**src/rtl/sc_timing_monitor_if.sv**
```systemverilog
// Bus between the timing monitor and the harness that drives the composed cores.
// The master drives start/mode/finish levels and the slave (monitor) returns the results.
interface sc_timing_monitor_if #(
    parameter int unsigned NCOPY = 2,
    parameter int unsigned CNT_W = 16
);
    logic             start;
    logic             mode;
    logic [NCOPY-1:0] finish_vec;
    logic             busy;
    logic             done;
    logic             leak;
    logic             timeout;
    logic [NCOPY-1:0] leak_mask;
    logic [CNT_W-1:0] first_leak_cycle;
    logic [CNT_W-1:0] lat_min;
    logic [CNT_W-1:0] lat_max;

    modport master (
        output start, mode, finish_vec,
        input  busy, done, leak, timeout, leak_mask, first_leak_cycle, lat_min, lat_max
    );

    modport slave (
        input  start, mode, finish_vec,
        output busy, done, leak, timeout, leak_mask, first_leak_cycle, lat_min, lat_max
    );
endinterface

```
**src/rtl/sc_timing_monitor.sv**
```systemverilog
// Timing-equivalence monitor for NCOPY self-composed crypto cores: measures per-copy latency
// and flags any secret-dependent divergence from reference copy 0.
module sc_timing_monitor #(
    parameter int unsigned NCOPY   = 2,
    parameter int unsigned CNT_W   = 16,
    parameter int unsigned TIMEOUT = 4096,
    parameter int unsigned TOL     = 0
) (
    input logic                clk,
    input logic                rst_n,
    sc_timing_monitor_if.slave mon_io
);
    localparam logic [CNT_W-1:0] TimeoutC    = CNT_W'(TIMEOUT);
    localparam logic [CNT_W-1:0] TimeoutLast = CNT_W'(TIMEOUT - 1);
    localparam logic [CNT_W-1:0] TolC        = CNT_W'(TOL);

    typedef enum logic [1:0] {StIdle, StRun, StDone} state_e;

    state_e                       state_q, state_d;
    logic [CNT_W-1:0]             cyc_q, cyc_d;
    logic [NCOPY-1:0]             seen_q, seen_d;
    logic [NCOPY-1:0][CNT_W-1:0]  lat_q, lat_d;
    logic                         mode_q, mode_d;
    logic                         leak_q, leak_d;
    logic                         timeout_q, timeout_d;
    logic [NCOPY-1:0]             mask_q, mask_d;
    logic [CNT_W-1:0]             first_q, first_d;
    logic [CNT_W-1:0]             min_q, min_d;
    logic [CNT_W-1:0]             max_q, max_d;

    logic [NCOPY-1:0] arrived, diff, mask_end;
    logic             all_arr;
    logic [CNT_W-1:0] lo, hi, dlt;

    always_comb begin
        state_d   = state_q;
        cyc_d     = cyc_q;
        seen_d    = seen_q;
        lat_d     = lat_q;
        mode_d    = mode_q;
        leak_d    = leak_q;
        timeout_d = timeout_q;
        mask_d    = mask_q;
        first_d   = first_q;
        min_d     = min_q;
        max_d     = max_q;
        mask_end  = '0;
        lo        = '0;
        hi        = '0;
        dlt       = '0;

        arrived = seen_q | mon_io.finish_vec;
        diff    = arrived ^ {NCOPY{arrived[0]}};
        all_arr = &arrived;

        case (state_q)
            StIdle: begin
                if (mon_io.start) begin
                    state_d   = StRun;
                    cyc_d     = '0;
                    seen_d    = '0;
                    mode_d    = mon_io.mode;
                    leak_d    = 1'b0;
                    timeout_d = 1'b0;
                    mask_d    = '0;
                    first_d   = '0;
                end
            end
            StRun: begin
                cyc_d = cyc_q + 1'b1;
                for (int i = 0; i < NCOPY; i++) begin
                    if (mon_io.finish_vec[i] && !seen_q[i]) begin
                        seen_d[i] = 1'b1;
                        lat_d[i]  = cyc_q;
                    end
                end
                // Lockstep: leak_q doubles as "divergence already recorded"
                if (!mode_q && (|diff)) begin
                    leak_d = 1'b1;
                    mask_d = mask_q | diff;
                    if (!leak_q) first_d = cyc_q;
                end
                if (all_arr || (cyc_q == TimeoutLast)) begin
                    state_d   = StDone;
                    timeout_d = !all_arr;
                    for (int i = 0; i < NCOPY; i++) begin
                        if (!arrived[i]) lat_d[i] = TimeoutC;
                    end
                    lo = lat_d[0];
                    hi = lat_d[0];
                    for (int i = 1; i < NCOPY; i++) begin
                        if (lat_d[i] < lo) lo = lat_d[i];
                        if (lat_d[i] > hi) hi = lat_d[i];
                    end
                    min_d    = lo;
                    max_d    = hi;
                    mask_end = diff;
                    if (mode_q) begin
                        for (int i = 1; i < NCOPY; i++) begin
                            dlt = (lat_d[i] > lat_d[0]) ? lat_d[i] - lat_d[0]
                                                        : lat_d[0] - lat_d[i];
                            if (dlt > TolC) mask_end[i] = 1'b1;
                        end
                    end
                    mask_d = mask_d | mask_end;
                    if ((|mask_end) || (mode_q && ((hi - lo) > TolC))) leak_d = 1'b1;
                end
            end
            StDone:  state_d = StIdle;
            default: state_d = StIdle;
        endcase
    end

    always_ff @(posedge clk or negedge rst_n) begin
        if (!rst_n) begin
            state_q   <= StIdle;
            cyc_q     <= '0;
            seen_q    <= '0;
            lat_q     <= '0;
            mode_q    <= 1'b0;
            leak_q    <= 1'b0;
            timeout_q <= 1'b0;
            mask_q    <= '0;
            first_q   <= '0;
            min_q     <= '0;
            max_q     <= '0;
        end else begin
            state_q   <= state_d;
            cyc_q     <= cyc_d;
            seen_q    <= seen_d;
            lat_q     <= lat_d;
            mode_q    <= mode_d;
            leak_q    <= leak_d;
            timeout_q <= timeout_d;
            mask_q    <= mask_d;
            first_q   <= first_d;
            min_q     <= min_d;
            max_q     <= max_d;
        end
    end

    assign mon_io.busy             = (state_q == StRun);
    assign mon_io.done             = (state_q == StDone);
    assign mon_io.leak             = leak_q;
    assign mon_io.timeout          = timeout_q;
    assign mon_io.leak_mask        = mask_q;
    assign mon_io.first_leak_cycle = first_q;
    assign mon_io.lat_min          = min_q;
    assign mon_io.lat_max          = max_q;
endmodule

```
**src/flat_wrapper.sv**
```systemverilog
// flat-port wrapper written by rule: the top's interface ports become plain ports
module sc_timing_monitor_flat 
#(
    parameter int unsigned NCOPY   = 2,
    parameter int unsigned CNT_W   = 16,
    parameter int unsigned TIMEOUT = 4096,
    parameter int unsigned TOL     = 0
)
  (clk, rst_n, mon_io_start, mon_io_mode, mon_io_finish_vec, mon_io_busy, mon_io_done, mon_io_leak, mon_io_timeout, mon_io_leak_mask, mon_io_first_leak_cycle, mon_io_lat_min, mon_io_lat_max);
  sc_timing_monitor_if #(.NCOPY(NCOPY), .CNT_W(CNT_W)) mon_io_i ();
  input logic clk;
  input logic rst_n;
  input wire logic [$bits(mon_io_i.start)-1:0] mon_io_start;
  input wire logic [$bits(mon_io_i.mode)-1:0] mon_io_mode;
  input wire logic [$bits(mon_io_i.finish_vec)-1:0] mon_io_finish_vec;
  output wire logic [$bits(mon_io_i.busy)-1:0] mon_io_busy;
  output wire logic [$bits(mon_io_i.done)-1:0] mon_io_done;
  output wire logic [$bits(mon_io_i.leak)-1:0] mon_io_leak;
  output wire logic [$bits(mon_io_i.timeout)-1:0] mon_io_timeout;
  output wire logic [$bits(mon_io_i.leak_mask)-1:0] mon_io_leak_mask;
  output wire logic [$bits(mon_io_i.first_leak_cycle)-1:0] mon_io_first_leak_cycle;
  output wire logic [$bits(mon_io_i.lat_min)-1:0] mon_io_lat_min;
  output wire logic [$bits(mon_io_i.lat_max)-1:0] mon_io_lat_max;
  assign mon_io_i.start = mon_io_start;
  assign mon_io_i.mode = mon_io_mode;
  assign mon_io_i.finish_vec = mon_io_finish_vec;
  assign mon_io_busy = mon_io_i.busy;
  assign mon_io_done = mon_io_i.done;
  assign mon_io_leak = mon_io_i.leak;
  assign mon_io_timeout = mon_io_i.timeout;
  assign mon_io_leak_mask = mon_io_i.leak_mask;
  assign mon_io_first_leak_cycle = mon_io_i.first_leak_cycle;
  assign mon_io_lat_min = mon_io_i.lat_min;
  assign mon_io_lat_max = mon_io_i.lat_max;
  sc_timing_monitor #(.NCOPY(NCOPY), .CNT_W(CNT_W), .TIMEOUT(TIMEOUT), .TOL(TOL)) u_core (.clk(clk), .rst_n(rst_n), .mon_io(mon_io_i));
endmodule
```
**config.mk**
```make
export PLATFORM = ihp-sg13g2
export DESIGN_NAME = sc_timing_monitor_flat
export DESIGN_NICKNAME = d
export VERILOG_FILES = /design/src/rtl/sc_timing_monitor_if.sv /design/src/rtl/sc_timing_monitor.sv /design/src/flat_wrapper.sv
export SDC_FILE = /design/constraint.sdc
export NUM_CORES = 1
export LEC_CHECK = 0
export ABC_AREA = 1
export BUFFER_PORTS_ARGS = -buffer_cell sg13g2_buf_2
export CORE_MARGIN = 30
export CORE_UTILIZATION = 55
export CTS_BUF_LIST = sg13g2_buf_16
export CTS_CLUSTER_SIZE = 6
export DETAILED_ROUTE_END_ITERATION = 10
export HOLD_SLACK_MARGIN = 0.03
export PLACE_DENSITY = 0.76
export SKIP_LAST_GASP = 1
export SLEW_MARGIN = 25
export SYNTH_ARGS = -nofsm -noshare
export SYNTH_HDL_FRONTEND = slang
export SYNTH_SLANG_ARGS = --single-unit
```
**constraint.sdc**
```tcl
create_clock -name clk -period 3.45 [get_ports clk]
set_clock_uncertainty 0.2 [all_clocks]
set_input_delay 0.69 -clock clk [delete_from_list [all_inputs] [get_ports clk]]
set_output_delay 0.69 -clock clk [all_outputs]
set_load 0.02 [all_outputs]
```
==> metrics.yaml, run 1 <==
hold_violations: 0
synth-main-ff-cell: "dfrbpq_1"
final_nets: 899
synth_comb_area_leader: "simple AND/OR/NAND/NOR gates"
post_cts_resized: 0
cts_buffers: 17
num_io_pins: 60
design.die.area_um2: 40200
worst_setup_path_start_kind: "input pin"
core_um2: 19600
post_dp_cell_area_um2: 11300
p_leak_uw: 0.532
power_uw: 5720
synth.area.mux_share_pct: 0.335
syn_area_per_cell_um2: 13.7
grt_pass1_vias: 5522
whs_ps: 89.2
vias: 5534
path_cells: "buf_2 > nand2_2 > buf_1 > buf_1 > nand2_1 > nand2_1 > nand2_1 > inv_1 > nor2_1 > nor2_1 > nor2b_1 > nand2_1 > nor2_2 > nand2_1 > nand2_2 > buf_1 > buf_1 > nand2_1 > nand3_1 > o21ai_1"
hpwl_mm: 18.6
cts-root-buf: "buf_16"
hold_buffers: 0
fp.dieW_um: 200
vias_per_cell: 6.16
violations: "max-fanout violations"
crit_path_frequent_cell: "nand2_1"
metal2_length_mm: 12.0
drv_slew: 0
tap_cells: 0
syn2layout_area_growth_pct: 11.3
antennaDiodeCount: 0
cts_tree: "done"
p_clk_share_pct: 18.7
swShare_pct: 36.3
ys_seq_area_share_pct: 47.0
synth-simple-area-share_pct: 31.2
wl_mm: 23.6
power.net_switching_uw: 2080
pwr-share-seq_pct: 40.9
rsz0062_at_grt: "no"
wl_per_cell_um: 26.3
synthXorXnorAreaFrac_pct: 0.268
post-route-period-util_pct: 83.6
drive_above_1_share_pct: 12.5
synth-compound-area-share_pct: 10.2
drv_fanout: 1
slew_headroom_pct: 86.3
grt_start_max_net_pins: 17
synth_area_um2: 10800
wl_metal3_mm: 10.4
htreeDepth: 4
outcome: "finished with violations"
clockBufferDepth: 2
p_per_area_nw_per_um2: 474
clock_latency_ps: 220
grt_first_pass_wirelength_mm: 36.9
worst-slew-pin-transition_ps: 343
wl_metal4_mm: 1.17
placementRows: 37
synth-warning-count: 1
worstPathMaxFanout: 8
max_cap_viol_count: 0
fin_crit_ps: 2880
ys_ff_latch: 104
grt.overflow.total: 0
internal_power_uw: 3640
critPathArrivalTime_ps: 2780
cts_setup_buffers: 0
cts_sinks: 104
start_util_pct: 55.3
track_usage_pct: 8.05
drc_errors: 0
fp.dieH_um: 200
vdd_drop_max_uv: 16500
worstSetupPathType: "input pin to register"
stdcell_area_um2: 12100
drtAntennaViolNets: 0
clkTransAtPathRegs_ps: 30
synthCells: 791
critical-path-max-stage-delay_ps: 200
antenna_found_initial: 0
n_fill_cell: 1065
crit_family: "simple AND/OR/NAND/NOR gates"
place.gp.congestion: 0.533
crit_required_ps: 3340
dr.pass1.iters: 5
drt-initial-drc-count: 332
critPathSlowestCell: "buf_1"
critical_path_buf_inv_count: 6
final_util_pct: 61.6
holdCritPathClass: "register to register"
synth.distinct_cells: 33
finalSetupViolCount: 0
fin_setup_tns_ps: 0
fmax_mhz: 347
port_buffers: 58
syn-num-nets: 797
pwr-share-comb_pct: 40.4
cp-end-kind: "register"
[layer usage]
layer   global-route usage [%]  share of wire [%]  up-vias
Metal2                    20.3                 51     2563
Metal3                    12.5                 44      182
Metal4                   0.256                5.0        0
Metal5                       0                  0        -
Metal1                       -                  -     2789
[placed cells by master (no fill, tap or decap), drive strengths merged]
master / Yosys / final
and2: 1 / 1
nand3: 93 / 93
and3: 2 / 2
a21oi: 25 / 25
a22oi: 4 / 4
tielo: 1 / 1
nand2: 234 / 234
buf: 44 / 144
nor3: 6 / 6
nand2b: 11 / 11
mux2: 2 / 2
nand4: 2 / 2
o21ai: 87 / 87
nor2: 56 / 56
nor4: 1 / 1
a21o: 2 / 2
nand3b: 1 / 1
inv: 102 / 110
dfrbpq: 104 / 104
xnor2: 2 / 2
a221oi: 1 / 1
nor2b: 10 / 10
[power by group through the flow]
| stage | combinational [uW] | clock, uW | sequential, uW |
|---|---|---|---|
| 5_1_grt | 2580 | 1120 | 2370 |
| 4_1_cts | 2280 | 1080 | 2340 |
| 2_1_floorplan | 1690 | 0 | 2410 |
| 3_5_place_dp | 2260 | 0 | 2360 |
| 3_3_place_gp | 2190 | 0 | 2350 |
| 6_report | 2310 | 1070 | 2340 |
[cell type report]
cell class | count | area, um2 | share of cell area (%)
Multi-Input combinational cell | 540 | 4550 | 37.7
Clock buffer | 17 | 771 | 6.39
Clock inverter | 8 | 43.5 | 0.361
Inverter | 102 | 572 | 4.74
Sequential cell | 104 | 5090 | 42.2
Timing Repair Buffer | 127 | 1030 | 8.51
Tie cell | 1 | 7.26 | 0.0601
[final timing paths]
| path | from | to | slack (ps) | depth (start not counted) |
|---|---|---|---|---|
| setup / recovery | mon_io_finish_vec[1] | u_core.mon_io.lat_min[10] | 570 | 20 |
| min in group asynchronous | rst_n | u_core.mon_io.lat_max[1] | 550 | 1 |
| hold reg to reg | u_core.cyc_q[13] | u_core.mon_io.first_leak_cycle[13] | 90 | 2 |
| max in group asynchronous | rst_n | u_core.cyc_q[12] | 1750 | 4 |
| setup reg to reg | u_core.cyc_q[1] | u_core.mon_io.lat_max[11] | 790 | 17 |
| hold / removal | u_core.cyc_q[13] | u_core.mon_io.first_leak_cycle[13] | 90 | 2 |
[cells in the mapped netlist, types with 11 or more instances]
library cell | n | area [um2]
o21ai_1 | 87 | 789
buf_1 | 16 | 116
nand3_1 | 93 | 844
dfrbpq_1 | 104 | 5090
a21oi_1 | 24 | 218
nor2_1 | 44 | 319
inv_1 | 95 | 517
nand2_2 | 14 | 152
buf_4 | 12 | 174
nand2_1 | 220 | 1600
nand2b_1 | 11 | 99.8
nor2_2 | 12 | 131
[state kept, by name, indices dropped and copies added, names as in the netlist]
signal / count
u_core.mon_io.lat_min: 16
u_core.seen_q: 2
u_core.mon_io.leak_mask: 1
u_core.lat_q: 32
u_core.mon_io.timeout: 1
u_core.mon_io.first_leak_cycle: 16
u_core.state_q: 2
u_core.mon_io.lat_max: 16
u_core.mon_io.leak: 1
u_core.mode_q: 1
u_core.cyc_q: 16
[cell families (layout without fill, tap and decap cells)]
logic type,after synthesis,after routing
AO/OA/AOI/OAI,119,119
flip-flops,104,104
AND/OR/NAND/NOR,417,417
buffers and inverters,146,254
XOR/XNOR,2,2
other,1,1
multiplexers,2,2
[tightest hold or removal path, delay by kind of cell (launching register included)]
kind / cells / cell delay [ps]
DFF: 1 / 170
AOI/OAI and AO/OA: 1 / 40
and+or+nand+nor: 1 / 40
[stage by stage]
stage / setup slack [ps] / cells
after global routing: 397 / 899
after floorplan: 1200 / 791
after CTS: 659 / 899
after global placement: 602 / 874
final: 565 / 899
after detailed placement: 434 / 874
Note: power is estimated with default switching activity, not from simulation.
==> inputs of run 2 (changes only) <==
- CORE_UTILIZATION: 55 -> 54
- PLACE_DENSITY: 0.76 -> 0.77
- clock period: 3.45 -> 2.5 ns (I/O delays scaled with it)
==> metrics.yaml, run 2 (synthesis gave the netlist of run 1 again) <==
grt_pass1_vias: 5448  # was 5522
wl_metal3_mm: 10.1  # was 10.4 mm
tap_cells: 0  # unchanged
grt.overflow.total: 0  # unchanged
critical-path-max-stage-delay_ps: 270  # was 200 ps
whs_ps: 92.1  # was 89.2 ps
power.net_switching_uw: 2840  # was 2080 uW
violations: "max-fanout violations"  # unchanged
worstSetupPathType: "register to register"  # was input pin to register
fp.dieW_um: 202  # was 200 um
antennaDiodeCount: 0  # unchanged
cts_sinks: 104  # unchanged
cts_setup_buffers: 0  # unchanged
antenna_found_initial: 0  # unchanged
vias_per_cell: 6.08  # was 6.16
pwr-share-seq_pct: 40.0  # was 40.9%
max_cap_viol_count: 0  # unchanged
worst-slew-pin-transition_ps: 333  # was 343 ps
fin_ws_ps: 161  # was 565 ps
cts_buffers: 17  # unchanged
num_io_pins: 60  # unchanged
reg2reg_slack_ps: 160  # was 790 ps
dp_slack_ps: 19.7  # was 434 ps
fp.dieH_um: 202  # was 200 um
critPathSlowestCell: "dfrbpq_1"  # was buf_1
final_util_pct: 62.5  # was 61.6%
track_usage_pct: 7.60  # was 8.05%
holdCritPathClass: "register to register"  # unchanged
outcome: "finished with violations"  # unchanged
start_util_pct: 54.9  # was 55.3%
layout_commonest_cell: "nand2_1"  # unchanged
rsz0062_at_grt: "no"  # unchanged
drtAntennaViolNets: 0  # unchanged
drive_above_1_share_pct: 14.2  # was 12.5%
cts_tree: "done"  # unchanged
crit_family: "simple AND/OR/NAND/NOR gates"  # unchanged
grt_first_pass_wirelength_mm: 36.3  # was 36.9 mm
vias: 5596  # was 5534
p_leak_uw: 0.534  # was 0.532 uW
p_per_area_nw_per_um2: 654  # was 474 nW/um2
top_register: "u_core.lat_q"  # unchanged
worstPathMaxFanout: 8  # unchanged
fin_crit_ps: 2340
dr.pass1.iters: 4  # was 5
clkTransAtPathRegs_ps: 30  # about the same
grt_start_max_net_pins: 17  # unchanged
p_clk_share_pct: 18.3  # was 18.7%
cts-root-buf: "buf_16"  # unchanged
stdcell_area_um2: 12300  # was 12100 um2
final_nets: 920  # was 899
wl_mm: 23.2  # was 23.6 mm
post-route-period-util_pct: 93.6
drc_errors: 0  # unchanged
swShare_pct: 35.2  # was 36.3%
n_fill_cell: 1036  # was 1065
wl_metal4_mm: 1.11  # was 1.17 mm
hold_violations: 0  # unchanged
port_buffers: 58  # unchanged
placementRows: 37  # unchanged
place.gp.congestion: 0.517  # was 0.533
fmax_mhz: 428
fin_setup_tns_ps: 0  # unchanged
drv_fanout: 1  # unchanged
hpwl_mm: 18.2  # was 18.6 mm
clockBufferDepth: 2  # unchanged
pwr-share-comb_pct: 41.7  # was 40.4%
drt-initial-drc-count: 283  # was 332
worst_setup_path_start_kind: "register"  # was input pin
finalSetupViolCount: 0  # unchanged
cp-end-kind: "register"  # unchanged
clock_latency_ps: 220  # about the same
path_cells: "nand2_2 > nor2_2 > nand2_2 > nor2_2 > nand2_2 > nor3_2 > nand2_2 > nor2_2 > nand3_1 > nor2b_2 > nor2b_2 > nor2_2 > buf_2 > buf_2 > nand3_1 > nand2_1"  # was buf_2 > nand2_2 > buf_1 > buf_1 > nand2_1 > nand2_1 > nand2_1 > inv_1 > nor2_1 > nor2_1 > nor2b_1 > nand2_1 > nor2_2 > nand2_1 > nand2_2 > buf_1 > buf_1 > nand2_1 > nand3_1 > o21ai_1
slew_headroom_pct: 86.7  # was 86.3%
syn2layout_area_growth_pct: 13.7  # was 11.3%
crit_required_ps: 2400  # was 3340 ps
design.die.area_um2: 40700  # was 40200 um2
critical_path_buf_inv_count: 2  # was 6
post_dp_cell_area_um2: 11500  # was 11300 um2
wl_per_cell_um: 25.3  # was 26.3 um
htreeDepth: 4  # unchanged
vdd_drop_max_uv: 10300  # was 16500 uV
critPathArrivalTime_ps: 2240  # was 2780 ps
metal2_length_mm: 12.0  # about the same
drv_slew: 0  # unchanged
final_cell_mix: "nand2_1, dfrbpq_1, inv_1"  # unchanged
core_um2: 19700  # was 19600 um2
internal_power_uw: 5230  # was 3640 uW
largest_register_ffs: 32  # unchanged
## run 2: repair_timing
action	in CTS	in global routing
hold buffers	0	0
setup endpoints to repair	0	16
gates resized for setup	0	1
## run 2: power by group through the flow
stage	Clock, uW	Combinational (uW)	Sequential [uW]
final	1480	3360	3230
after CTS	1490	3320	3230
after floorplan	0	2340	3330
after detailed placement	0	3290	3250
after global placement	0	3210	3230
after global routing	1550	3710	3270
## run 2: final timing paths
check	from	to	cells past startpoint
worst min-delay path	u_core.mon_io.lat_max[7]	u_core.mon_io.lat_max[7]	2
max in group asynchronous	rst_n	u_core.cyc_q[13]	4
worst max register to register	u_core.cyc_q[0]	u_core.mon_io.lat_max[7]	16
min in group asynchronous	rst_n	u_core.mon_io.first_leak_cycle[0]	1
worst min register to register	u_core.mon_io.lat_max[7]	u_core.mon_io.lat_max[7]	2
worst max-delay path	u_core.cyc_q[0]	u_core.mon_io.lat_max[7]	16
## run 2: layout make-up
| class | count | area, um2 | share of cell area, % |
|---|---|---|---|
| Clock inverter | 8 | 43.5 | 0.353 |
| Tie cell | 1 | 7.26 | 0.0588 |
| Timing Repair Buffer | 148 | 1290 | 10.5 |
| Multi-Input combinational cell | 540 | 4550 | 36.9 |
| Sequential cell | 104 | 5090 | 41.3 |
| Clock buffer | 17 | 771 | 6.25 |
| Inverter | 102 | 572 | 4.63 |
## run 2: worst reg2reg max path: stages, from the launching register on
cell,delay (ps)
dfrbpq_1,270
nand2_2,90
nor2_2,120
nand2_2,80
nor2_2,80
nand2_2,70
nor3_2,140
nand2_2,110
nor2_2,90
nand3_1,130
nor2b_2,110
nor2b_2,60
nor2_2,180
buf_2,190
buf_2,120
nand3_1,130
nand2_1,50
## run 2: routing by layer
| layer | vias up | track usage [%] | share of wire (%) |
|---|---|---|---|
| Metal1 | 2838 | - | - |
| Metal4 | 6 | 0.149 | 4.8 |
| Metal3 | 187 | 12.0 | 43 |
| Metal5 | - | 0.0672 | 0.47 |
| Metal2 | 2565 | 19.0 | 51 |
## run 2: stage by stage
stage,total power [uW],std cells
2_1_floorplan,5660,791
3_3_place_gp,6440,895
3_5_place_dp,6540,895
4_1_cts,8050,920
5_1_grt,8530,920
6_report,8070,920
